The PDK used here is IHP SG13G2 with a modified .lib file: the timing, capacitance and power values were changed, while the .lef, .gds and wire RC files are unchanged. All results below are for the modified .lib, and differ from what the original PDK gives.

**config.mk**
```make
export PLATFORM = ihp-sg13g2
export DESIGN_NAME = wormhole_output_arbiter
export DESIGN_NICKNAME = d
export VERILOG_FILES = /design/src/rtl/wormhole_pkg.sv /design/src/rtl/rr_priority_picker.sv /design/src/rtl/wormhole_output_arbiter.sv
export SDC_FILE = /design/constraint.sdc
export NUM_CORES = 1
export LEC_CHECK = 0
export ABC_CLOCK_PERIOD_IN_PS = 4150
export BUFFER_PORTS_ARGS = -buffer_cell sg13g2_buf_2
export CORE_MARGIN = 20
export CORE_UTILIZATION = 62
export DETAILED_ROUTE_END_ITERATION = 8
export LIB_FILES = /design/modified/sg13g2_stdcell_typ_1p20V_25C.lib
export PLACE_DENSITY = 0.86
export SLEW_MARGIN = 20
export SYNTH_ARGS = -nofsm -noshare
export SYNTH_HDL_FRONTEND = slang
export SYNTH_SLANG_ARGS = --single-unit
```
**constraint.sdc**
```tcl
create_clock -name clk_i -period 4.15 [get_ports clk_i]
set_clock_uncertainty 0.05 [all_clocks]
set_input_delay 0.2075 -clock clk_i [delete_from_list [all_inputs] [get_ports clk_i]]
set_output_delay 0.2075 -clock clk_i [all_outputs]
set_load 0.02 [all_outputs]
```
**src/rtl/wormhole_pkg.sv**
```systemverilog
// Shared definitions for the wormhole mesh node arbiters.
// Contents:
//   FLIT_HEAD/BODY/TAIL/SINGLE - flit type encodings carried alongside every flit
//   arb_state_e                - output-arbiter state (idle or locked to one packet)
//   is_pkt_start()             - true for flit types that may open a packet
package wormhole_pkg;

  localparam int unsigned FLIT_TYPE_W = 2;

  localparam logic [FLIT_TYPE_W-1:0] FLIT_HEAD   = 2'b10;
  localparam logic [FLIT_TYPE_W-1:0] FLIT_BODY   = 2'b00;
  localparam logic [FLIT_TYPE_W-1:0] FLIT_TAIL   = 2'b01;
  localparam logic [FLIT_TYPE_W-1:0] FLIT_SINGLE = 2'b11;

  typedef enum logic {
    ARB_IDLE   = 1'b0,
    ARB_LOCKED = 1'b1
  } arb_state_e;

  // HEAD and SINGLE both carry routing info, i.e. the MSB of the type field.
  function automatic logic is_pkt_start(input logic [FLIT_TYPE_W-1:0] flit);
    return (flit == FLIT_HEAD) || (flit == FLIT_SINGLE);
  endfunction

endpackage

```
**src/rtl/rr_priority_picker.sv**
```systemverilog
// Combinational round-robin picker.
// Returns the first set bit of `eligible` searching upward from rr_ptr+1,
// wrapping modulo IN_N, so the most recently served index gets lowest priority.
// Ports:
//   eligible - one bit per candidate
//   rr_ptr   - index of the last winner
//   winner   - selected index (0 when nothing is eligible)
//   any_vld  - at least one candidate is eligible
module rr_priority_picker #(
  parameter int unsigned IN_N  = 5,
  parameter int unsigned IDX_W = (IN_N > 1) ? $clog2(IN_N) : 1
) (
  input  logic [IN_N-1:0]  eligible,
  input  logic [IDX_W-1:0] rr_ptr,
  output logic [IDX_W-1:0] winner,
  output logic             any_vld
);

  always_comb begin
    int unsigned idx;
    idx     = 0;
    winner  = '0;
    any_vld = 1'b0;
    // Offset IN_N wraps back to rr_ptr itself, which therefore has lowest priority.
    for (int unsigned k = 1; k <= IN_N; k++) begin
      idx = (32'(rr_ptr) + k) % IN_N;
      if (!any_vld && eligible[idx]) begin
        any_vld = 1'b1;
        winner  = IDX_W'(idx);
      end
    end
  end

endmodule

```
**src/rtl/wormhole_output_arbiter.sv**
```systemverilog
// Per-output-port packet arbiter for the 2D-mesh wormhole node.
// Grants the output to one input at packet start (round-robin), then holds the
// grant until that packet's TAIL flit has been transferred downstream.
// Ports:
//   clk_i, rst_i - clock, asynchronous active-high reset
//   req_i        - per-input flit-valid for this output
//   flit_id_i    - per-input flit type, input i at [i*FLIT_ID_W +: FLIT_ID_W]
//   out_rdy_i    - downstream FIFO can accept a flit
//   gnt_o        - one-hot, input i's flit is consumed this cycle
//   sel_o        - crossbar select (input index)
//   out_vld_o    - flit written downstream this cycle
//   locked_o     - a packet currently owns the output
//   err_o        - sticky protocol-error flag
//   stall_o      - owner has not transferred for STALL_MAX cycles
//   pkt_cnt_o    - completed packet count, wraps
module wormhole_output_arbiter
  import wormhole_pkg::*;
#(
  parameter int unsigned IN_N      = 5,
  parameter int unsigned FLIT_ID_W = 2,
  parameter int unsigned STALL_MAX = 16,
  parameter int unsigned CNT_W     = 16
) (
  input  logic                      clk_i,
  input  logic                      rst_i,
  input  logic [IN_N-1:0]           req_i,
  input  logic [IN_N*FLIT_ID_W-1:0] flit_id_i,
  input  logic                      out_rdy_i,
  output logic [IN_N-1:0]           gnt_o,
  output logic [$clog2(IN_N)-1:0]   sel_o,
  output logic                      out_vld_o,
  output logic                      locked_o,
  output logic                      err_o,
  output logic                      stall_o,
  output logic [CNT_W-1:0]          pkt_cnt_o
);

  localparam int unsigned IDX_W   = (IN_N > 1) ? $clog2(IN_N) : 1;
  localparam int unsigned STALL_W = $clog2(STALL_MAX + 1);

  arb_state_e          state_q;
  logic [IDX_W-1:0]    rr_ptr_q;
  logic [IDX_W-1:0]    owner_q;
  logic [STALL_W-1:0]  stall_cnt_q;
  logic                err_q;
  logic [CNT_W-1:0]    pkt_cnt_q;

  logic [FLIT_ID_W-1:0] flit [IN_N];
  logic [IN_N-1:0]      eligible;
  logic [IN_N-1:0]      bad_idle;
  logic [IDX_W-1:0]     winner;
  logic                 any_vld;
  logic [FLIT_ID_W-1:0] owner_flit;
  logic [FLIT_ID_W-1:0] winner_flit;
  logic                 owner_req;

  // Split the flat flit-type bus and classify each requester.
  always_comb begin
    for (int unsigned i = 0; i < IN_N; i++) begin
      flit[i]     = flit_id_i[i*FLIT_ID_W +: FLIT_ID_W];
      eligible[i] = req_i[i] && is_pkt_start(FLIT_TYPE_W'(flit[i]));
      bad_idle[i] = req_i[i] && !is_pkt_start(FLIT_TYPE_W'(flit[i]));
    end
  end

  assign owner_flit  = flit[owner_q];
  assign winner_flit = flit[winner];
  assign owner_req   = req_i[owner_q];

  rr_priority_picker #(
    .IN_N  (IN_N),
    .IDX_W (IDX_W)
  ) u_picker (
    .eligible (eligible),
    .rr_ptr   (rr_ptr_q),
    .winner   (winner),
    .any_vld  (any_vld)
  );

  // Zero-latency grant path. Gated by rst_i so a held reset silences the
  // crossbar even though the requests themselves are still present.
  always_comb begin
    gnt_o     = '0;
    sel_o     = '0;
    out_vld_o = 1'b0;
    if (!rst_i) begin
      unique case (state_q)
        ARB_IDLE: begin
          if (any_vld && out_rdy_i) begin
            gnt_o[winner] = 1'b1;
            sel_o         = winner;
            out_vld_o     = 1'b1;
          end
        end
        ARB_LOCKED: begin
          sel_o = owner_q;
          if (owner_req && out_rdy_i) begin
            gnt_o[owner_q] = 1'b1;
            out_vld_o      = 1'b1;
          end
        end
        default: ;
      endcase
    end
  end

  always_ff @(posedge clk_i or posedge rst_i) begin
    if (rst_i) begin
      state_q     <= ARB_IDLE;
      rr_ptr_q    <= IDX_W'(IN_N - 1);
      owner_q     <= '0;
      stall_cnt_q <= '0;
      err_q       <= 1'b0;
      pkt_cnt_q   <= '0;
    end else begin
      unique case (state_q)
        ARB_IDLE: begin
          stall_cnt_q <= '0;
          // A BODY/TAIL without an open packet means an upstream lost a HEAD.
          if (|bad_idle) begin
            err_q <= 1'b1;
          end
          if (out_vld_o) begin
            if (winner_flit == FLIT_ID_W'(FLIT_HEAD)) begin
              state_q <= ARB_LOCKED;
              owner_q <= winner;
            end else begin
              rr_ptr_q  <= winner;
              pkt_cnt_q <= pkt_cnt_q + CNT_W'(1);
            end
          end
        end
        ARB_LOCKED: begin
          // A new packet start from the owner is flagged but still forwarded;
          // only a TAIL releases the lock.
          if (owner_req && is_pkt_start(FLIT_TYPE_W'(owner_flit))) begin
            err_q <= 1'b1;
          end
          if (out_vld_o) begin
            stall_cnt_q <= '0;
            if (owner_flit == FLIT_ID_W'(FLIT_TAIL)) begin
              state_q   <= ARB_IDLE;
              rr_ptr_q  <= owner_q;
              pkt_cnt_q <= pkt_cnt_q + CNT_W'(1);
            end
          end else if (stall_cnt_q != STALL_W'(STALL_MAX)) begin
            stall_cnt_q <= stall_cnt_q + STALL_W'(1);
          end
        end
        default: state_q <= ARB_IDLE;
      endcase
    end
  end

  assign locked_o  = (state_q == ARB_LOCKED);
  assign err_o     = err_q;
  assign stall_o   = (stall_cnt_q == STALL_W'(STALL_MAX));
  assign pkt_cnt_o = pkt_cnt_q;

endmodule

```
**ihp-sg13g2_excerpts/config.mk**
```make
# From ihp-sg13g2/config.mk (excerpt)
# The design's config.mk overrides what is set with ?=.
export DONT_USE_CELLS += \
sg13g2_lgcp_1 \
sg13g2_sighold \
sg13g2_slgcp_1 \
sg13g2_dfrbp_2
export IO_PLACER_V ?= Metal2
export IO_PLACER_H ?= Metal3
export MIN_ROUTING_LAYER    ?= Metal2
export MAX_ROUTING_LAYER    ?= Metal5
```
**ihp-sg13g2_excerpts/tech.lef**
```lef
# From ihp-sg13g2/lef/sg13g2_tech.lef (excerpt)
LAYER Metal1
  TYPE ROUTING ;
  DIRECTION HORIZONTAL ;
  PITCH 0.42 ;
  WIDTH 0.16 ;
END Metal1
LAYER Metal2
  TYPE ROUTING ;
  DIRECTION VERTICAL ;
  PITCH 0.48 ;
  WIDTH 0.20 ;
END Metal2
LAYER Metal3
  TYPE ROUTING ;
  DIRECTION HORIZONTAL ;
  PITCH 0.42 ;
  WIDTH 0.20 ;
END Metal3
LAYER Metal4
  TYPE ROUTING ;
  DIRECTION VERTICAL ;
  PITCH 0.48 ;
  WIDTH 0.20 ;
END Metal4
LAYER Metal5
  TYPE ROUTING ;
  DIRECTION HORIZONTAL ;
  PITCH 0.42 ;
  WIDTH 0.20 ;
END Metal5
# From ihp-sg13g2/lef/sg13g2_stdcell.lef (excerpt)
SITE CoreSite
  CLASS CORE ;
  SIZE 0.48 BY 3.78 ;
END CoreSite
```
**ihp-sg13g2_excerpts/setRC.tcl**
```tcl
# From ihp-sg13g2/setRC.tcl (excerpt)
# Resistance in kohm and capacitance in pF, per um of wire. Final timing uses extracted values instead.
set_layer_rc -layer Metal2 -resistance 2.53519E-03 -capacitance 1.69121E-04
set_layer_rc -layer Metal3 -resistance 1.54329E-03 -capacitance 1.82832E-04
set_layer_rc -layer Metal4 -resistance 6.31424E-04 -capacitance 1.66454E-04
set_layer_rc -layer Metal5 -resistance 6.84051E-04 -capacitance 8.57431E-05
set_wire_rc -signal -resistance 2.07259E-03 -capacitance 1.73072E-04
set_wire_rc -clock -resistance 2.48603E-03 -capacitance 1.44812E-04
```
**ihp-sg13g2_excerpts/modified/cells.lib**
```liberty
/* Modified .lib (not the original IHP SG13G2 values) */
/* An excerpt, not the whole library; the values are the modified ones that the flow read. Cells:
   for some kinds of gate, the type with the most total area after synthesis (run 1). It also covers
   part of the worst setup path after synthesis (run 1). Delay tables are given for some arcs of
   that path, cut to the rows and columns near its slews and loads. Where several tables fit an
   arc's edges, the slowest sets its delay; tables that set no delay on this path are left out. The
   other tables are samples, cut to their first index points. Other cells, attributes and tables are
   omitted. */
/* /design/modified/sg13g2_stdcell_typ_1p20V_25C.lib (modified) */
library (sg13g2_stdcell_typ_1p20V_25C) {
  delay_model : table_lookup;
  capacitive_load_unit (1,pf);
  leakage_power_unit : "1pW";
  time_unit : "1ns";
  voltage_unit : "1V";
  nom_voltage : 1.2;
  power_lut_template (POWER_7x7ds1) {
    variable_1 : input_transition_time;
    variable_2 : total_output_net_capacitance;
  }
  lu_table_template (TIMING_DELAY_7x7ds1) {
    variable_1 : input_net_transition;
    variable_2 : total_output_net_capacitance;
  }
  power_lut_template (passive_POWER_7x1ds1) {
    variable_1 : input_transition_time;
  }
  cell (sg13g2_a221oi_1) {
    area : 14.5152;
    cell_leakage_power : 101.028;
    pin (Y) {
      direction : "output";
      function : "!((A1*A2)+(B1*B2)+C1)";
      timing () {
        related_pin : "B2";
        timing_sense : negative_unate;
        timing_type : combinational;
        when : "(A1 * !A2 * B1 * !C1)";
        cell_fall (TIMING_DELAY_7x7ds1) {
          index_1 ("0.0966, 0.174");
          index_2 ("0.001, 0.0234, 0.039");
          values ( \
            "0.0848072, 0.193047, 0.261838", \
            "0.106451, 0.22761, 0.29898" \
          );
        }
      }
    }
    pin (A1) {
      direction : "input";
      capacitance : 0.00201725;
    }
    pin (A2) {
      direction : "input";
      capacitance : 0.00204168;
    }
    pin (B1) {
      direction : "input";
      capacitance : 0.00198868;
    }
    pin (B2) {
      direction : "input";
      capacitance : 0.002054;
    }
    pin (C1) {
      direction : "input";
      capacitance : 0.00194201;
    }
  }
  cell (sg13g2_and2_1) {
    area : 9.072;
    cell_leakage_power : 90.8226;
    pin (X) {
      direction : "output";
      function : "(A*B)";
    }
    pin (A) {
      direction : "input";
      capacitance : 0.00193235;
    }
    pin (B) {
      direction : "input";
      capacitance : 0.00192745;
    }
  }
  cell (sg13g2_and2_2) {
    area : 10.8864;
    pin (X) {
      direction : "output";
      function : "(A*B)";
      timing () {
        related_pin : "B";
        timing_sense : positive_unate;
        timing_type : combinational;
        cell_fall (TIMING_DELAY_7x7ds1) {
          index_1 ("0.0966, 0.174");
          index_2 ("0.001, 0.0468");
          values ( \
            "0.086751, 0.136563", \
            "0.108094, 0.15945" \
          );
        }
      }
    }
    pin (A) {
      direction : "input";
      capacitance : 0.00192937;
    }
    pin (B) {
      direction : "input";
      capacitance : 0.00194045;
    }
  }
  cell (sg13g2_buf_1) {
    area : 7.2576;
    cell_leakage_power : 66.1902;
    pin (X) {
      direction : "output";
      function : "A";
    }
    pin (A) {
      direction : "input";
      capacitance : 0.00185598;
    }
  }
  cell (sg13g2_buf_4) {
    area : 14.5152;
    pin (X) {
      direction : "output";
      function : "A";
      timing () {
        related_pin : "A";
        timing_sense : positive_unate;
        timing_type : combinational;
        cell_rise (TIMING_DELAY_7x7ds1) {
          index_1 ("0.0186, 0.0966");
          index_2 ("0.001, 0.0936, 0.156");
          values ( \
            "0.0644851, 0.13329, 0.17335", \
            "0.102431, 0.172312, 0.212164" \
          );
        }
      }
    }
    pin (A) {
      direction : "input";
      capacitance : 0.00303576;
    }
  }
  cell (sg13g2_dfrbpq_1) {
    area : 48.9888;
    cell_leakage_power : 265.468;
    pin (Q) {
      direction : "output";
      function : "IQ";
      timing () {
        related_pin : "CLK";
        timing_sense : non_unate;
        timing_type : rising_edge;
        cell_rise (TIMING_DELAY_7x7ds1) {
          index_1 ("0.0186, 0.0966, 0.174");
          index_2 ("0.001, 0.0234, 0.039");
          values ( \
            "0.117234, 0.166167, 0.198654", \
            "0.145412, 0.194776, 0.227351", \
            "0.164664, 0.213938, 0.246503" \
          );
        }
      }
    }
    pin (CLK) {
      direction : "input";
      capacitance : 0.00188338;
      internal_power () {
        rise_power (passive_POWER_7x1ds1) {
          index_1 ("0.0186, 0.0966, 0.174");
          values ( \
            "0.00706995, 0.00682272, 0.00683962" \
          );
        }
      }
    }
    pin (D) {
      direction : "input";
      capacitance : 0.000965342;
    }
    pin (RESET_B) {
      direction : "input";
      capacitance : 0.00345893;
    }
    ff (IQ,IQN) {
      clear : "RESET_B'";
      clocked_on : "CLK";
      next_state : "D";
    }
  }
  cell (sg13g2_inv_1) {
    area : 5.4432;
    cell_leakage_power : 26.4613;
    pin (Y) {
      direction : "output";
      function : "!(A)";
      timing () {
        related_pin : "A";
        timing_sense : negative_unate;
        timing_type : combinational;
        cell_rise (TIMING_DELAY_7x7ds1) {
          index_1 ("0.0186, 0.0966, 0.174");
          index_2 ("0.001, 0.0234");
          values ( \
            "0.0176856, 0.0730113", \
            "0.0342567, 0.109546", \
            "0.042535, 0.138486" \
          );
        }
      }
    }
    pin (A) {
      direction : "input";
      capacitance : 0.00243733;
    }
  }
  cell (sg13g2_mux2_1) {
    area : 18.144;
    cell_leakage_power : 98.5356;
    pin (X) {
      direction : "output";
      function : "(!S*A0)+(S*A1)";
      timing () {
        related_pin : "S";
        timing_sense : negative_unate;
        timing_type : combinational;
        when : "(A0 * !A1)";
        cell_fall (TIMING_DELAY_7x7ds1) {
          index_1 ("0.174, 0.3294, 0.6408");
          index_2 ("0.001, 0.0234");
          values ( \
            "0.191333, 0.256561", \
            "0.221544, 0.286865", \
            "0.265733, 0.331078" \
          );
        }
      }
    }
    pin (A0) {
      direction : "input";
      capacitance : 0.0020298;
    }
    pin (A1) {
      direction : "input";
      capacitance : 0.00210577;
    }
    pin (S) {
      direction : "input";
      capacitance : 0.00368673;
    }
  }
  cell (sg13g2_nand3_1) {
    area : 9.072;
    cell_leakage_power : 65.3886;
    pin (Y) {
      direction : "output";
      function : "!(A*B*C)";
      internal_power () {
        related_pin : "C";
        rise_power (POWER_7x7ds1) {
          index_1 ("0.0186, 0.0966");
          index_2 ("0.001, 0.0234");
          values ( \
            "0.0018627, 0.00187214", \
            "0.00169454, 0.00178763" \
          );
        }
      }
    }
    pin (A) {
      direction : "input";
      capacitance : 0.0025342;
    }
    pin (B) {
      direction : "input";
      capacitance : 0.00264835;
    }
    pin (C) {
      direction : "input";
      capacitance : 0.00262167;
    }
  }
  cell (sg13g2_nand4_1) {
    area : 10.8864;
    pin (Y) {
      direction : "output";
      function : "!(A*B*C*D)";
      timing () {
        related_pin : "D";
        timing_sense : negative_unate;
        timing_type : combinational;
        cell_fall (TIMING_DELAY_7x7ds1) {
          index_1 ("0.0186, 0.0966, 0.174");
          index_2 ("0.001, 0.0234");
          values ( \
            "0.0539216, 0.169579", \
            "0.0707161, 0.18849", \
            "0.082225, 0.203733" \
          );
        }
      }
    }
    pin (A) {
      direction : "input";
      capacitance : 0.00252651;
    }
    pin (B) {
      direction : "input";
      capacitance : 0.0026491;
    }
    pin (C) {
      direction : "input";
      capacitance : 0.00266558;
    }
    pin (D) {
      direction : "input";
      capacitance : 0.00263942;
    }
  }
  cell (sg13g2_nor2_1) {
    area : 7.2576;
    cell_leakage_power : 59.7049;
    pin (Y) {
      direction : "output";
      function : "!(A+B)";
      timing () {
        related_pin : "A";
        timing_sense : negative_unate;
        timing_type : combinational;
        cell_rise (TIMING_DELAY_7x7ds1) {
          index_1 ("0.0186, 0.0966");
          index_2 ("0.001, 0.0234, 0.039");
          values ( \
            "0.0268467, 0.110667, 0.168125", \
            "0.0419908, 0.130586, 0.188237" \
          );
        }
      }
    }
    pin (A) {
      direction : "input";
      capacitance : 0.00285824;
    }
    pin (B) {
      direction : "input";
      capacitance : 0.00274392;
    }
  }
  cell (sg13g2_o21ai_1) {
    area : 9.072;
    cell_leakage_power : 59.5208;
    pin (Y) {
      direction : "output";
      function : "!((A1+A2)*B1)";
      timing () {
        related_pin : "A2";
        timing_sense : negative_unate;
        timing_type : combinational;
        cell_fall (TIMING_DELAY_7x7ds1) {
          index_1 ("0.0186, 0.0966, 0.174");
          index_2 ("0.001, 0.0234");
          values ( \
            "0.0306715, 0.104265", \
            "0.0488012, 0.131618", \
            "0.0587116, 0.154169" \
          );
        }
      }
    }
    pin (A1) {
      direction : "input";
      capacitance : 0.00246123;
    }
    pin (A2) {
      direction : "input";
      capacitance : 0.00243864;
    }
    pin (B1) {
      direction : "input";
      capacitance : 0.00234303;
    }
  }
  cell (sg13g2_or2_1) {
    area : 9.072;
    cell_leakage_power : 62.0433;
    pin (X) {
      direction : "output";
      function : "(A+B)";
      timing () {
        related_pin : "A";
        timing_sense : positive_unate;
        timing_type : combinational;
        cell_rise (TIMING_DELAY_7x7ds1) {
          index_1 ("0.0186, 0.0966, 0.174");
          index_2 ("0.001, 0.0234, 0.039");
          values ( \
            "0.0326927, 0.0709578, 0.0961489", \
            "0.0542476, 0.0928162, 0.118038", \
            "0.0681483, 0.107221, 0.132419" \
          );
        }
      }
    }
    pin (A) {
      direction : "input";
      capacitance : 0.00219719;
    }
    pin (B) {
      direction : "input";
      capacitance : 0.00204444;
    }
  }
  cell (sg13g2_xnor2_1) {
    area : 14.5152;
    cell_leakage_power : 85.6975;
    pin (Y) {
      direction : "output";
      function : "!(A^B)";
      timing () {
        related_pin : "B";
        timing_sense : positive_unate;
        timing_type : combinational;
        when : "A";
        cell_fall (TIMING_DELAY_7x7ds1) {
          index_1 ("0.0186, 0.0966, 0.174");
          index_2 ("0.001, 0.0234, 0.039");
          values ( \
            "0.0510773, 0.115865, 0.161037", \
            "0.0738102, 0.140311, 0.185639", \
            "0.0885711, 0.155893, 0.201205" \
          );
        }
      }
      internal_power () {
        related_pin : "B";
        rise_power (POWER_7x7ds1) {
          index_1 ("0.0186, 0.0966");
          index_2 ("0.001, 0.0234, 0.039");
          values ( \
            "0.00501144, 0.00499061, 0.00487691", \
            "0.00479901, 0.00489833, 0.00487419" \
          );
        }
      }
    }
    pin (A) {
      direction : "input";
      capacitance : 0.00511583;
    }
    pin (B) {
      direction : "input";
      capacitance : 0.00463036;
    }
  }
}
```
# results with the modified .lib
### After elaboration in Yosys (flattened, before gate mapping)

Cells that the tools add are included.
W data, S select, Z words.

* register bits after elaboration: 29
* bits in latches: 0
* bits in writable memories: 0
* bits in read-only memories: 0
* bits of input ports: 18
* word-level logic and storage cells: 157
* memories: 0

* add/sub/neg operators: 7
* $mul: 0
* div/mod/pow operators: 5
* $lt $le $gt $ge: 11
* equality and inequality tests: 23
* shift operators: 0
* multiplexer cells: 64
* bitwise logic cells: 3
* reductions and logical operators: 38

Operators by type and width (number)
* $lt A32 B4 Y1 const B: 5
* $mod A32 B3 Y32 const B: 5
* $mux W16: 4
* $mux W3: 11
* $pmux W16 S2: 1
* $eq A2 B2 Y1 const B: 13
* $mux W5: 5
* $mux W1: 22
* $pmux W5 S2: 2
* $logic_and A1 B1 Y1: 19
* $bmux W1 S3: 6
* $add A16 B1 Y16 const B: 1
* $bmux W2 S3: 2
* $pmux W3 S2: 2
* $logic_not A1 Y1: 9
* $add A3 B2 Y4 const B: 2
* $add A3 B3 Y4 const B: 2
* $ge A4 B4 Y1 const B: 2
* $lt A3 B4 Y1 const B: 2
* $mux W2: 4
* $ne A2 B2 Y1 const B: 4
* $not A3 Y4: 2
* $demux W1 S3: 2
* $ge A3 B1 Y1 const B: 2
* other kinds (14): 22

### Longest topological paths before layout

Gate-level depths: netlist (run 1).

* depth after elaboration: 26
* gate-level depth with buffers: 14
* gate-level depth less buffers: 10

### Hierarchy

Synthesis (run 1) repeated with hierarchy kept, for this count alone.

* cell total of the unflattened synthesis: 302
* area total of the unflattened synthesis: 4394.0 sq um

Modules (own cells, without submodules)
* wormhole_output_arbiter: times used 1, cells an instance 194, area an instance 3265.7 sq um, seq. area each 1420.7 sq um
* rr_priority_picker: times used 1, cells an instance 108, area an instance 1128.4 sq um, seq. area each 0.0 sq um

### Worst setup path before layout (run 1)

No wires, ideal clock.

* kind: input port to flip-flop
* start point: input flit_id_i[7]
* end point: register pkt_cnt_q[3], in the netlist pkt_cnt_o[3]
* arrival time: 1.683 ns
* required time: 4.011 ns
* setup slack: 2.327 ns
* stages: 13
* path buffers: 3
* cells stage by stage: and2_1 > buf_4 > o21ai_1 > a221oi_1 > a221oi_1 > and2_2 > a221oi_1 > mux2_1 > a221oi_1 > buf_2 > buf_8 > nand4_1 > xnor2_1

* longest elaborated chain between the ends: 25
* elaborated cells between the ends (all ways): 50
* those cells by class: eq/ne (8); mux (29); bitwise (1); reduce/logical (12)

Ends and longest elaborated chain
* from (decl): line wormhole_output_arbiter.sv:27 `input logic [IN_N*FLIT_ID_W-1:0] flit_id_i,`
* $eq A2 B2 Y1: line wormhole_pkg.sv:22 `return (flit == FLIT_HEAD) || (flit == FLIT_SINGLE);`
* $logic_or A1 B1 Y1: line wormhole_pkg.sv:22
* $logic_and A1 B1 Y1: line wormhole_output_arbiter.sv:61 `eligible[i] = req_i[i] && is_pkt_start(FLIT_TYPE_W'(flit[i]));`
* $bmux W1 S3: line rr_priority_picker.sv:27 `if (!any_vld && eligible[idx]) begin`
* $mux W1 (not written as such): line rr_priority_picker.sv:27
* $mux W1: line rr_priority_picker.sv:27
* $logic_not A1 Y1: line rr_priority_picker.sv:27
* $logic_and A1 B1 Y1: line rr_priority_picker.sv:27
* [... 8 more ...]
* $logic_and A1 B1 Y1: line rr_priority_picker.sv:27
* $mux W3: line rr_priority_picker.sv:27
* $not A3 Y4 (not written as such): line wormhole_output_arbiter.sv:67 `assign winner_flit = flit[winner];`
* $bmux W2 S3: line wormhole_output_arbiter.sv:67
* $mux W2 (not written as such) (2 in a row): line wormhole_output_arbiter.sv:67
* $eq A2 B2 Y1: line wormhole_output_arbiter.sv:124 `if (winner_flit == FLIT_ID_W'(FLIT_HEAD)) begin`
* $ne A2 B2 Y1 (no line)
* $reduce_and A4 Y1 (no line) (*)
* to (signal assigned): line wormhole_output_arbiter.sv:129 `pkt_cnt_q <= pkt_cnt_q + CNT_W'(1);`
* to (signal assigned): line wormhole_output_arbiter.sv:144 `pkt_cnt_q <= pkt_cnt_q + CNT_W'(1);`
* to (decl): line wormhole_output_arbiter.sv:46 `logic [CNT_W-1:0] pkt_cnt_q;`

Mark *: on every way between the ends. The rest lies on a longest branch, timed or not. The select of a mux whose other input is x is not followed.
A chain may end at the register's enable or synchronous reset.

### Worst setup path after layout (run 1)

* start point: register rr_ptr_q[0]
* end point: register pkt_cnt_q[9], in the netlist pkt_cnt_o[9]

* longest elaborated chain between the ends: 24
* elaborated cells between the ends (all ways): 51
* those cells by class: add/sub (5); div (5); eq/ne (4); mux (26); bitwise (1); reduce/logical (10)

Ends and longest elaborated chain
* from (decl): line wormhole_output_arbiter.sv:42 `logic [IDX_W-1:0] rr_ptr_q;`
* from (signal assigned): line wormhole_output_arbiter.sv:110 `rr_ptr_q <= IDX_W'(IN_N - 1);`
* from (signal assigned): line wormhole_output_arbiter.sv:128 `rr_ptr_q <= winner;`
* from (signal assigned): line wormhole_output_arbiter.sv:143 `rr_ptr_q <= owner_q;`
* $add A3 B1 Y4: line rr_priority_picker.sv:26 `idx = (32'(rr_ptr) + k) % IN_N;`
* $mod A32 B3 Y32: line rr_priority_picker.sv:26
* $bmux W1 S3: line rr_priority_picker.sv:27
* $mux W1 (not written as such): line rr_priority_picker.sv:27
* $mux W1: line rr_priority_picker.sv:27
* $logic_not A1 Y1: line rr_priority_picker.sv:27
* $logic_and A1 B1 Y1: line rr_priority_picker.sv:27
* $mux W1: line rr_priority_picker.sv:27
* [... 7 more ...]
* $logic_and A1 B1 Y1: line rr_priority_picker.sv:27
* $mux W3: line rr_priority_picker.sv:27
* $not A3 Y4 (not written as such): line wormhole_output_arbiter.sv:67
* $bmux W2 S3: line wormhole_output_arbiter.sv:67
* $mux W2 (not written as such) (2 in a row): line wormhole_output_arbiter.sv:67
* $eq A2 B2 Y1: line wormhole_output_arbiter.sv:124
* $ne A2 B2 Y1 (no line)
* $reduce_and A4 Y1 (no line) (*)

Marked as above.

### Cells and area after synthesis (run 1), for the excerpt's cell types

Cells by type
* dfrbpq_1: number 29, total area 1420.7 sq um
* xnor2_1: number 18, total area 261.3 sq um
* nand3_1: number 28, total area 254.0 sq um
* a221oi_1: number 15, total area 217.7 sq um
* o21ai_1: number 22, total area 199.6 sq um
* mux2_1: number 10, total area 181.4 sq um
* and2_1: number 18, total area 163.3 sq um
* nor2_1: number 20, total area 145.2 sq um
* nand4_1: number 11, total area 119.8 sq um
* inv_1: number 20, total area 108.9 sq um
* buf_1: number 11, total area 79.8 sq um
* or2_1: number 5, total area 45.4 sq um
* buf_4: number 3, total area 43.5 sq um
* and2_2: number 1, total area 10.9 sq um
* other types (17): number 104, total area 1137.3 sq um
* total: number 315, total area 4388.7 sq um

### Slew, load and delay along the worst setup path after synthesis (run 1)

No wires, ideal clock.

* kind: input port to flip-flop
* input arrival: 0.2075 ns

Arc by arc
* and2_1: pins B->X, transitions rise->rise, slew at the input 0.0000 ns, fanout 1, load 0.0032 pF, arc delay 0.0533 ns, output arrival 0.2608 ns
* buf_4: pins A->X, transitions rise->rise, slew at the input 0.0203 ns, fanout 6, load 0.0150 pF, arc delay 0.0757 ns, output arrival 0.3365 ns
* o21ai_1: pins A2->Y, transitions rise->fall, slew at the input 0.0296 ns, fanout 2, load 0.0039 pF, arc delay 0.0429 ns, output arrival 0.3794 ns
* a221oi_1: pins A2->Y, transitions fall->rise, slew at the input 0.0384 ns, fanout 2, load 0.0048 pF, arc delay 0.1701 ns, output arrival 0.5495 ns
* a221oi_1: pins B2->Y, transitions rise->fall, slew at the input 0.1381 ns, fanout 4, load 0.0088 pF, arc delay 0.1368 ns, output arrival 0.6863 ns
* and2_2: pins B->X, transitions fall->fall, slew at the input 0.1075 ns, fanout 5, load 0.0098 pF, arc delay 0.0993 ns, output arrival 0.7856 ns
* a221oi_1: pins B2->Y, transitions fall->rise, slew at the input 0.0252 ns, fanout 5, load 0.0130 pF, arc delay 0.2299 ns, output arrival 1.0156 ns
* mux2_1: pins S->X, transitions rise->fall, slew at the input 0.2432 ns, fanout 2, load 0.0041 pF, arc delay 0.2137 ns, output arrival 1.2293 ns
* a221oi_1: pins A1->Y, transitions fall->rise, slew at the input 0.0377 ns, fanout 1, load 0.0022 pF, arc delay 0.1318 ns, output arrival 1.3611 ns
* buf_2: pins A->X, transitions rise->rise, slew at the input 0.1040 ns, fanout 3, load 0.0180 pF, arc delay 0.1113 ns, output arrival 1.4724 ns
* buf_8: pins A->X, transitions rise->rise, slew at the input 0.0462 ns, fanout 10, load 0.0263 pF, arc delay 0.0721 ns, output arrival 1.5445 ns
* nand4_1: pins D->Y, transitions rise->fall, slew at the input 0.0253 ns, fanout 1, load 0.0046 pF, arc delay 0.0740 ns, output arrival 1.6185 ns
* xnor2_1: pins B->Y, transitions fall->fall, slew at the input 0.0656 ns, fanout 1, load 0.0010 pF, arc delay 0.0647 ns, output arrival 1.6832 ns

* arrival time: 1.6832 ns
* required time: 4.0107 ns
* setup slack: 2.3275 ns

# results with the modified .lib
==> out/metrics.yaml, run 1 <==
outcome: "finished clean"
drt_first_iter_violations: 193
min_to: "pkt_cnt_o[8]$_DFFE_PP0P_"
via_count: 2498
critPathLaunchType: "flip-flop"
reg2reg_to: "pkt_cnt_o[9]$_DFFE_PP0P_"
grt_usage_pct: 8.60
cts_setup_buffers: 0
criticalPathCategory: "flip-flop to flip-flop"
slew_violations: 0
r2r_cells: 14
wire_per_inst_um: 25.8
area_growth_pct: 10.3
fin_crit_ns: 2.75
fin_crit_sh_pct: 66.3
ys_seq_area_share_pct: 32.4
hold_depth: 1
nNetsFinal: 390
firstDrtPassIters: 4
tap-cell-count: 0
finalHoldViolCount: 0
timing.setup.tns_ns: 0
seq_area_sq_um: 1420
power_density_nw_per_um2: 213
die_y_um: 124
clkLatencyLatePin_ns: 0.18
synthTopCellsByCount: "29 x dfrbpq_1, 28 x nand2_1, 28 x nand3_1"
synth_top_area_share_pct: 32.4
fillers: 329
placementRows: 21
ys_warn_count: 1
hold_class: "flip-flop to flip-flop"
syn-instance-count: 315
grt_pass1_vias: 2493
fin_ws_ns: 1.40
drv_cap: 0
syn_area_per_cell_sq_um: 13.9
synth_fp_nets: 333
ys.flop_type: "dfrbpq_1"
worst_pin_slew_ns: 0.469
die_w_um: 124
antenna_left: 0
finalWeightedCongestion: 0.545
hold_buffers: 0
end_kind: "flip-flop"
die_area_sq_um: 15400
dp_hpwl_mm: 7.72
via_per_inst: 6.70
synth_area_leader_cell: "dfrbpq_1"
io_buffers: 45
regToRegSetupSlack_ns: 1.40
numCtsBuffers: 9
multiInputGateArea_sq_um: 2590
grt_overflow: 0
p_leak_nw: 62.3
slew_headroom_pct: 81.3
cts_tree: "done"
cts.sinks: 29
setup_viol: 0
grt_pass1_wl_mm: 15.2
arrival_ns: 2.80
synth.most_common_cell: "dfrbpq_1"
min_from: "pkt_cnt_o[8]$_DFFE_PP0P_"
drcViolationCount: 0
ios: 46
netlist_top_cells_area: "dfrbpq_1 32%, xnor2_1 6.0%, nand3_1 5.8%"
clock.fmax_ghz: 0.364
worst_ir_drop_vdd_uv: 2040
htree_levels: 3
place_ws_ns: 1.48
diodes: 0
syn_area_sq_um: 4390
final_cell_count_no_fill: 373
cts-root-buf: "buf_4"
routed_wl_mm: 9.61
cts.reportedPaths.clkPinSlew_ns: 0.03
cp.required_ns: 4.20
synth_seq_cells: 29
fanout_violations: 0
clockBufferDepth: 2
final_layout_size_suffix_gt1_share_pct: 14.7
core_sq_um: 6630
r2r_start: "rr_ptr_q[0]$_DFFE_PP0P_"
antenna_found_initial: 0
ctsResizeCount: 0
rsz0062_at_grt: "false"
synth_cell_types: 31
grt_max_degree: 9
start_util_pct: 66.2
dpl.cell_count: 361
crit_fanout: 8
## kinds of logic after synthesis
kind of cell | Yosys count | share of synthesized area [%]
DFF | 29 | 32.4
AOI/OAI and AO/OA | 68 | 16.7
buffers and inverters | 41 | 8.56
muxes | 12 | 5.87
xor gates and xnor gates | 23 | 7.61
and+or+nand+nor | 142 | 28.9
## worst max path at each step
stage                                           end                     from  depth (start not counted)
after CTS                 pkt_cnt_o[10]$_DFFE_PP0P_  rr_ptr_q[0]$_DFFE_PP0P_                         14
after global routing       pkt_cnt_o[9]$_DFFE_PP0P_  rr_ptr_q[0]$_DFFE_PP0P_                         14
after global placement     pkt_cnt_o[9]$_DFFE_PP0P_  rr_ptr_q[0]$_DFFE_PP0P_                         14
final                      pkt_cnt_o[9]$_DFFE_PP0P_  rr_ptr_q[0]$_DFFE_PP0P_                         14
after floorplan            pkt_cnt_o[3]$_DFFE_PP0P_             flit_id_i[7]                         13
after detailed placement   pkt_cnt_o[9]$_DFFE_PP0P_  rr_ptr_q[0]$_DFFE_PP0P_                         14
## cells in the final DEF, fill, tap and decap left out, types with 4 or more instances in the layout
cell type	Yosys	final
inv_1	20	20
buf_1	11	25
o21ai_1	22	22
buf_4	3	9
a21o_1	4	4
xor2_1	5	5
nor2b_1	6	6
nand2_1	28	28
and2_1	18	18
buf_2	3	45
xnor2_1	18	18
dfrbpq_1	29	29
nand3_1	28	28
and4_1	4	4
a22oi_1	10	10
nand2b_1	6	6
nand4_1	11	11
a21oi_1	17	17
or2_1	5	5
mux2_1	10	10
a221oi_1	15	15
nor3_1	7	7
nor2_1	20	20
## metrics by stage
step                utilization (%)  total power [mW]  cell area, sq um  hold slack [ns]
floorplan                         -             0.769              4390            0.155
global placement               70.7             0.883              4690            0.142
detailed placement             70.7             0.898              4690            0.152
CTS                            73.0              1.02              4840            0.158
global route                   73.0              1.11              4840            0.166
finish                         73.0              1.03              4840            0.155
## flip-flops by register name, indices dropped and copies added, names as in the netlist
register and count:
err_o 1, locked_o 1, stall_cnt_q 5, owner_q 3
rr_ptr_q 3, pkt_cnt_o 16
## routing by layer
layer	track usage, %	wire length [um]	up-vias
Metal5	0	0	-
Metal4	0.242	600	0
Metal3	13.3	4180	106
Metal2	22.0	4830	1138
Metal1	-	-	1254
## layout make-up
class,count,share of cell area [%]
clock buffers,12,3.15
multi-input cells,245,53.5
repair buffers,67,11.7
flip-flops and latches,29,29.3
inverters,20,2.25
## power by group
group / internal [mW] / switching, mW
clock: 0.0678 / 0.0515
combinational: 0.204 / 0.361
sequential: 0.301 / 0.0477
total: 0.573 / 0.460
## critical path: stages, from the launching register on
cell      delay (ns)
dfrbpq_1        0.19
buf_1           0.15
buf_1           0.16
xor2_1          0.13
a221oi_1        0.09
a22oi_1         0.13
a221oi_1        0.12
and2_2          0.12
a221oi_1        0.30
mux2_1          0.24
a221oi_1        0.41
buf_1           0.22
buf_1           0.16
nand4_1         0.11
xnor2_1         0.08
Power figures use the tool's default switching activity.
==> inputs of run 2 (changes only) <==
- ABC_AREA: not set -> 1
- ABC_CLOCK_PERIOD_IN_PS: 4150 -> 2300
- CORE_UTILIZATION: 62 -> 53
- PLACE_DENSITY: 0.86 -> 0.78
- clock period: 4.15 -> 2.3 ns (I/O delays scaled with it)
# results with the modified .lib
==> out/metrics.yaml, run 2 <==
synth_top_area_share_pct: 30.7  # was 32.4%
fin_crit_sh_pct: 73.3  # was 66.3%
syn-instance-count: 396  # was 315
cts_setup_buffers: 0  # unchanged
antenna_left: 0  # unchanged
via_count: 2641  # was 2498
diodes: 0  # unchanged
start_util_pct: 54.8  # was 66.2%
synth_seq_cells: 29  # unchanged
die_w_um: 133  # was 124 um
worst_pin_slew_ns: 0.213  # was 0.469 ns
p_clk_share_pct: 11.5  # about the same
core_sq_um: 8450  # was 6630 sq um
final_cell_mix: "102 x nand2_1, 45 x buf_2, 42 x inv_1, 42 x nor2_1"  # was 45 x buf_2, 29 x dfrbpq_1, 28 x nand2_1, 28 x nand3_1, 25 x buf_1
slew_headroom_pct: 91.5  # was 81.3%
die_area_sq_um: 17800  # was 15400 sq um
drt_first_iter_violations: 175  # was 193
clock.fmax_ghz: 0.593  # was 0.364 GHz
numCtsBuffers: 9  # unchanged
cts.reportedPaths.clkPinSlew_ns: 0.03  # about the same
grt_usage_pct: 7.26  # was 8.60%
area_growth_pct: 11.6  # was 10.3%
critPathLaunchType: "flip-flop"  # unchanged
whs_ns: 0.137  # was 0.155 ns
arrival_ns: 1.73  # was 2.80 ns
synth_area_leader_cell: "dfrbpq_1"  # unchanged
finalWeightedCongestion: 0.540  # was 0.545
drv_cap: 0  # unchanged
clkLatencyLatePin_ns: 0.18  # about the same
firstDrtPassIters: 4  # unchanged
final_layout_size_suffix_gt1_share_pct: 20.0  # was 14.7%
largest_register_ffs: 16  # unchanged
dpl.cell_count: 448  # was 361
mostFrequentLayoutCell: "nand2_1"  # was buf_2
syn_area_sq_um: 4630  # was 4390 sq um
timing.setup.tns_ns: 0  # unchanged
routed_wl_mm: 9.39  # was 9.61 mm
criticalPathCategory: "flip-flop to flip-flop"  # unchanged
cts-root-buf: "buf_4"  # unchanged
power_density_nw_per_um2: 376  # was 213 nW/um^2
htree_levels: 3  # unchanged
synth_cell_types: 30  # was 31
io_buffers: 45  # unchanged
dp_hpwl_mm: 7.72  # about the same
cp.required_ns: 2.35  # was 4.20 ns
cts_tree: "done"  # unchanged
ios: 46  # unchanged
fin_crit_ns: 1.69  # was 2.75 ns
p_leak_nw: 101  # was 62.3 nW
ys_warn_count: 1  # unchanged
rsz0062_at_grt: "false"  # unchanged
internal_power_mw: 1.01  # was 573 uW
setup_viol: 0  # unchanged
worst_ir_drop_vdd_uv: 2290  # was 2040 uV
synth_fp_nets: 414  # was 333
fanout_violations: 0  # unchanged
tap-cell-count: 0  # unchanged
slew_violations: 0  # unchanged
final_cell_count_no_fill: 460  # was 373
switching_share_pct: 47.9  # was 44.6%
hold_class: "input pin to async pin"  # was flip-flop to flip-flop
seq_power_share_pct: 30.5  # was 33.7%
ys.flop_type: "dfrbpq_1"  # unchanged
grt_pass1_vias: 2633  # was 2493
grt_overflow: 0  # unchanged
crit_fanout: 8  # unchanged
grt_max_degree: 9  # unchanged
outcome: "finished clean"  # unchanged
syn_area_per_cell_sq_um: 11.7  # was 13.9 sq um
ys_seq_area_share_pct: 30.7  # was 32.4%
fillers: 476  # was 329
total_power_mw: 1.94  # was 1.03 mW
wl_metal2_mm: 5.11  # was 4.83 mm
synthTopCellsByCount: "102 x nand2_1, 42 x inv_1, 42 x nor2_1"  # was 29 x dfrbpq_1, 28 x nand2_1, 28 x nand3_1
ctsResizeCount: 0  # unchanged
nNetsFinal: 477  # was 390
wire_per_inst_um: 20.4  # was 25.8 um
clockBufferDepth: 2  # unchanged
hold_buffers: 0  # unchanged
end_kind: "flip-flop"  # unchanged
die_y_um: 133  # was 124 um
finalHoldViolCount: 0  # unchanged
synth.most_common_cell: "nand2_1"  # was dfrbpq_1
p_sw_uw: 931  # was 460 uW
p_comb_share_pct: 58.0  # was 54.7%
cts.sinks: 29  # unchanged
grt_pass1_wl_mm: 14.9  # was 15.2 mm
netlist_top_cells_area: "dfrbpq_1 31%, nand2_1 16%, nor2_1 6.6%"  # was dfrbpq_1 32%, xnor2_1 6.0%, nand3_1 5.8%
placementRows: 24  # was 21
antenna_found_initial: 0  # unchanged
drcViolationCount: 0  # unchanged
via_per_inst: 5.74  # was 6.70
wl_metal3_mm: 4.06  # was 4.18 mm
wl_metal4_um: 225  # was 600 um
[run 2: logic make-up after synthesis]
group | synth area share (%)
DFF | 30.7
buffers and inverters | 9.09
and+or+nand+nor | 48.2
xor gates and xnor gates | 5.02
AOI/OAI and AO/OA | 6.97
[run 2: power by group through the flow]
stage | sequential [mW] | combinational (mW) | clock [mW]
after floorplan | 0.586 | 0.848 | 0
after global placement | 0.593 | 1.09 | 0
after detailed placement | 0.596 | 1.11 | 0
after CTS | 0.593 | 1.12 | 0.227
after global routing | 0.605 | 1.28 | 0.246
final | 0.593 | 1.13 | 0.223
[run 2: cell type report]
| type | count | area [sq um] | share of cell area (%) |
|---|---|---|---|
| repair buffers | 63 | 539 | 10.4 |
| clock buffers | 12 | 152 | 2.95 |
| flip-flops and latches | 29 | 1420 | 27.5 |
| inverters | 46 | 265 | 5.13 |
| multi-input cells | 310 | 2790 | 54.0 |
[run 2: path summary, 6_finish.rpt]
| path | from | to | slack (ns) | depth (start not counted) |
|---|---|---|---|---|
| min in group clk_i | flit_id_i[8] | locked_o$_DFF_PP0_ | 0.14 | 4 |
| max in group asynchronous | rst_i | pkt_cnt_o[7]$_DFFE_PP0P_ | 1.28 | 6 |
| hold / removal | rst_i | err_o$_DFFE_PP0P_ | 0.14 | 2 |
| setup reg to reg | rr_ptr_q[2]$_DFFE_PP1P_ | pkt_cnt_o[1]$_DFFE_PP0P_ | 0.61 | 22 |
| hold reg to reg | stall_cnt_q[0]$_DFFE_PP0P_ | stall_cnt_q[0]$_DFFE_PP0P_ | 0.14 | 1 |
| setup / recovery | rr_ptr_q[2]$_DFFE_PP1P_ | pkt_cnt_o[1]$_DFFE_PP0P_ | 0.61 | 22 |
[run 2: metal layers]
metal | part of all wire (%) | GRT usage (%) | vias up
Metal2 | 54 | 19.0 | 1168
Metal4 | 2.4 | 0 | 0
Metal1 | - | - | 1421
Metal5 | 0 | 0 | -
Metal3 | 43 | 11.1 | 52
[run 2: critical path, stage by stage, from the launching register on]
cell	delay, ns
dfrbpq_1	0.19
nand2_2	0.07
nand2_2	0.03
buf_1	0.12
nand2_1	0.05
o21ai_1	0.04
nand2_1	0.04
nand2_1	0.02
nor2_1	0.03
inv_1	0.03
nand2_1	0.06
nand3_1	0.04
nor2b_1	0.02
nor2_1	0.08
nand2_2	0.07
nand2_1	0.03
nand3_1	0.06
nand3_1	0.08
buf_1	0.12
buf_1	0.12
buf_1	0.14
nand4_1	0.08
nand2_1	0.03
[run 2: per-stage QoR]
| step | setup slack (ns) | util [%] | cell area (sq um) |
|---|---|---|---|
| after detailed placement | 0.633 | 59.3 | 5010 |
| final | 0.613 | 61.1 | 5170 |
| after floorplan | 1.09 | - | 4630 |
| after global placement | 0.695 | 59.3 | 5010 |
| after CTS | 0.618 | 61.1 | 5170 |
| after global routing | 0.440 | 61.1 | 5170 |
==> inputs of run 3 (changes only) <==
- ABC_CLOCK_PERIOD_IN_PS: 2300 -> 1600
- CORE_UTILIZATION: 53 -> 59
- PLACE_DENSITY: 0.78 -> 0.82
- clock period: 2.3 -> 1.6 ns (I/O delays scaled with it)
# results with the modified .lib
==> out/metrics.yaml, run 3 (synthesis results as in run 2) <==
grt_overflow: 0  # unchanged
drcViolationCount: 0  # unchanged
final_cell_mix: "102 x nand2_1, 49 x buf_2, 42 x inv_1"  # was 102 x nand2_1, 45 x buf_2, 42 x inv_1, 42 x nor2_1
hold_buffers: 0  # unchanged
slew_headroom_pct: 93.8  # was 91.5%
wl_metal4_um: 276  # was 225 um
crit_fanout: 7  # was 8
tap-cell-count: 0  # unchanged
end_kind: "output pin"  # was flip-flop
firstDrtPassIters: 4  # unchanged
ios: 46  # unchanged
grt_pass1_wl_mm: 15.6  # was 14.9 mm
wire_per_inst_um: 20.7  # was 20.4 um
core_sq_um: 7340  # was 8450 sq um
final_cell_count_no_fill: 465  # was 460
io_buffers: 45  # unchanged
finalWeightedCongestion: 0.488  # was 0.540
grt_max_degree: 9  # unchanged
clockBufferDepth: 2  # unchanged
nNetsFinal: 482  # was 477
htree_levels: 3  # unchanged
setup_viol: 0  # unchanged
p_leak_nw: 73.4  # was 101 nW
antenna_found_initial: 0  # unchanged
area_growth_pct: 13.0  # was 11.6%
r2r_start: "rr_ptr_q[2]$_DFFE_PP1P_"  # unchanged
hold_class: "input pin to async pin"  # unchanged
diodes: 0  # unchanged
antenna_left: 0  # unchanged
clock.fmax_ghz: 0.682
drv_cap: 0  # unchanged
fin_crit_sh_pct: 91.7
die_y_um: 129  # was 133 um
fin_crit_ns: 1.47
worst_pin_slew_ns: 0.155  # was 0.213 ns
cts.reportedPaths.clkPinSlew_ns: 0.03  # about the same
largest_register_ffs: 16  # unchanged
wl_metal2_mm: 5.41  # was 5.11 mm
dpl.cell_count: 449  # was 448
via_per_inst: 5.74  # about the same
cts.sinks: 29  # unchanged
mostFrequentLayoutCell: "nand2_1"  # unchanged
slew_violations: 0  # unchanged
start_util_pct: 63.0  # was 54.8%
cts-root-buf: "buf_4"  # unchanged
regToRegSetupSlack_ns: 0.17  # was 0.61 ns
cp.required_ns: 1.47  # was 2.35 ns
criticalPathCategory: "flip-flop to output pin"  # was flip-flop to flip-flop
dp_hpwl_mm: 7.88  # was 7.72 mm
arrival_ns: 1.34  # was 1.73 ns
grt_pass1_vias: 2677  # was 2633
total_power_mw: 2.83  # was 1.94 mW
placementRows: 22  # was 24
die_area_sq_um: 16500  # was 17800 sq um
finalHoldViolCount: 0  # unchanged
drt_first_iter_violations: 154  # was 175
worst_ir_drop_vdd_uv: 7430  # was 2290 uV
cts_tree: "done"  # unchanged
die_w_um: 129  # was 133 um
final_layout_size_suffix_gt1_share_pct: 21.9  # was 20.0%
routed_wl_mm: 9.61  # was 9.39 mm
power_density_nw_per_um2: 540  # was 376 nW/um^2
fanout_violations: 0  # unchanged
r2r_cells: 16  # was 22
numCtsBuffers: 9  # unchanged
via_count: 2667  # was 2641
outcome: "finished clean"  # unchanged
wl_metal3_mm: 3.93  # was 4.06 mm
grt_usage_pct: 8.23  # was 7.26%
critPathLaunchType: "flip-flop"  # unchanged
clkLatencyLatePin_ns: 0.18  # about the same
reg2reg_to: "pkt_cnt_o[2]$_DFFE_PP0P_"  # was pkt_cnt_o[1]$_DFFE_PP0P_
[run 3: where the power goes]
part           internal [mW]  total [mW]  switching [mW]
combinational          0.547        1.66            1.11
sequential             0.757       0.855          0.0986
clock                  0.176       0.312           0.136
[run 3: layout make-up]
| cell class | instances | area (sq um) |
|---|---|---|
| clock buffers | 12 | 152 |
| fillers | 406 | 2110 |
| repair buffers | 68 | 590 |
| flip-flops and latches | 29 | 1430 |
| multi-input cells | 310 | 2800 |
| inverters | 46 | 265 |
[run 3: timing repair]
item                                    CTS  global route
resized for setup                         0            10
setup buffers                             0             4
hold endpoints to repair                  0             0
endpoints found under the setup margin    0            17
[run 3: routing by layer]
metal,global-route usage [%],share of wire (%),up-vias
Metal2,22.2,56,1169
Metal3,12.0,41,65
Metal4,0,2.9,0
Metal1,-,-,1433
Metal5,0,0,-
[run 3: critical path, cell delays in order (launching register included)]
cell and delay [ns]:
dfrbpq_2 0.18, xnor2_1 0.15, nor2_1 0.06, inv_2 0.03, nand2_2 0.03, nor2b_2 0.03
nor2_2 0.02, nor2b_2 0.03, nand2_2 0.04, nor3_2 0.08, nand4_1 0.08, inv_1 0.05
nor2_2 0.04, o21ai_1 0.09, nand2_1 0.06, a21oi_2 0.09, buf_2 0.11
[run 3: worst max-delay path by stage]
stage,from,endpoint,slack [ns],cells past startpoint
after floorplan,rr_ptr_q[2]$_DFFE_PP1P_,pkt_cnt_o[0]$_DFFE_PP0P_,0.39,19
after global placement,rr_ptr_q[2]$_DFFE_PP1P_,pkt_cnt_o[14]$_DFFE_PP0P_,0.13,16
after detailed placement,rr_ptr_q[2]$_DFFE_PP1P_,pkt_cnt_o[7]$_DFFE_PP0P_,0.12,16
after CTS,rr_ptr_q[2]$_DFFE_PP1P_,sel_o[1],0.04,16
after global routing,rr_ptr_q[1]$_DFFE_PP0P_,sel_o[1],-0.02,17
final,rr_ptr_q[2]$_DFFE_PP1P_,sel_o[1],0.13,16
[run 3: per-stage QoR]
stage / util, % / area (sq um) / setup WS (ns) / TNS, ns / hold slack, ns
5_1_grt: 71.2 / 5230 / -0.0220 / -0.0220 / 0.0792
4_1_cts: 70.5 / 5170 / 0.0357 / 0 / 0.0717
6_report: 71.2 / 5230 / 0.133 / 0 / 0.0777
3_3_place_gp: 68.4 / 5020 / 0.132 / 0 / 0.132
3_5_place_dp: 68.4 / 5020 / 0.122 / 0 / 0.142
2_1_floorplan: - / 4630 / 0.386 / 0 / 0.125
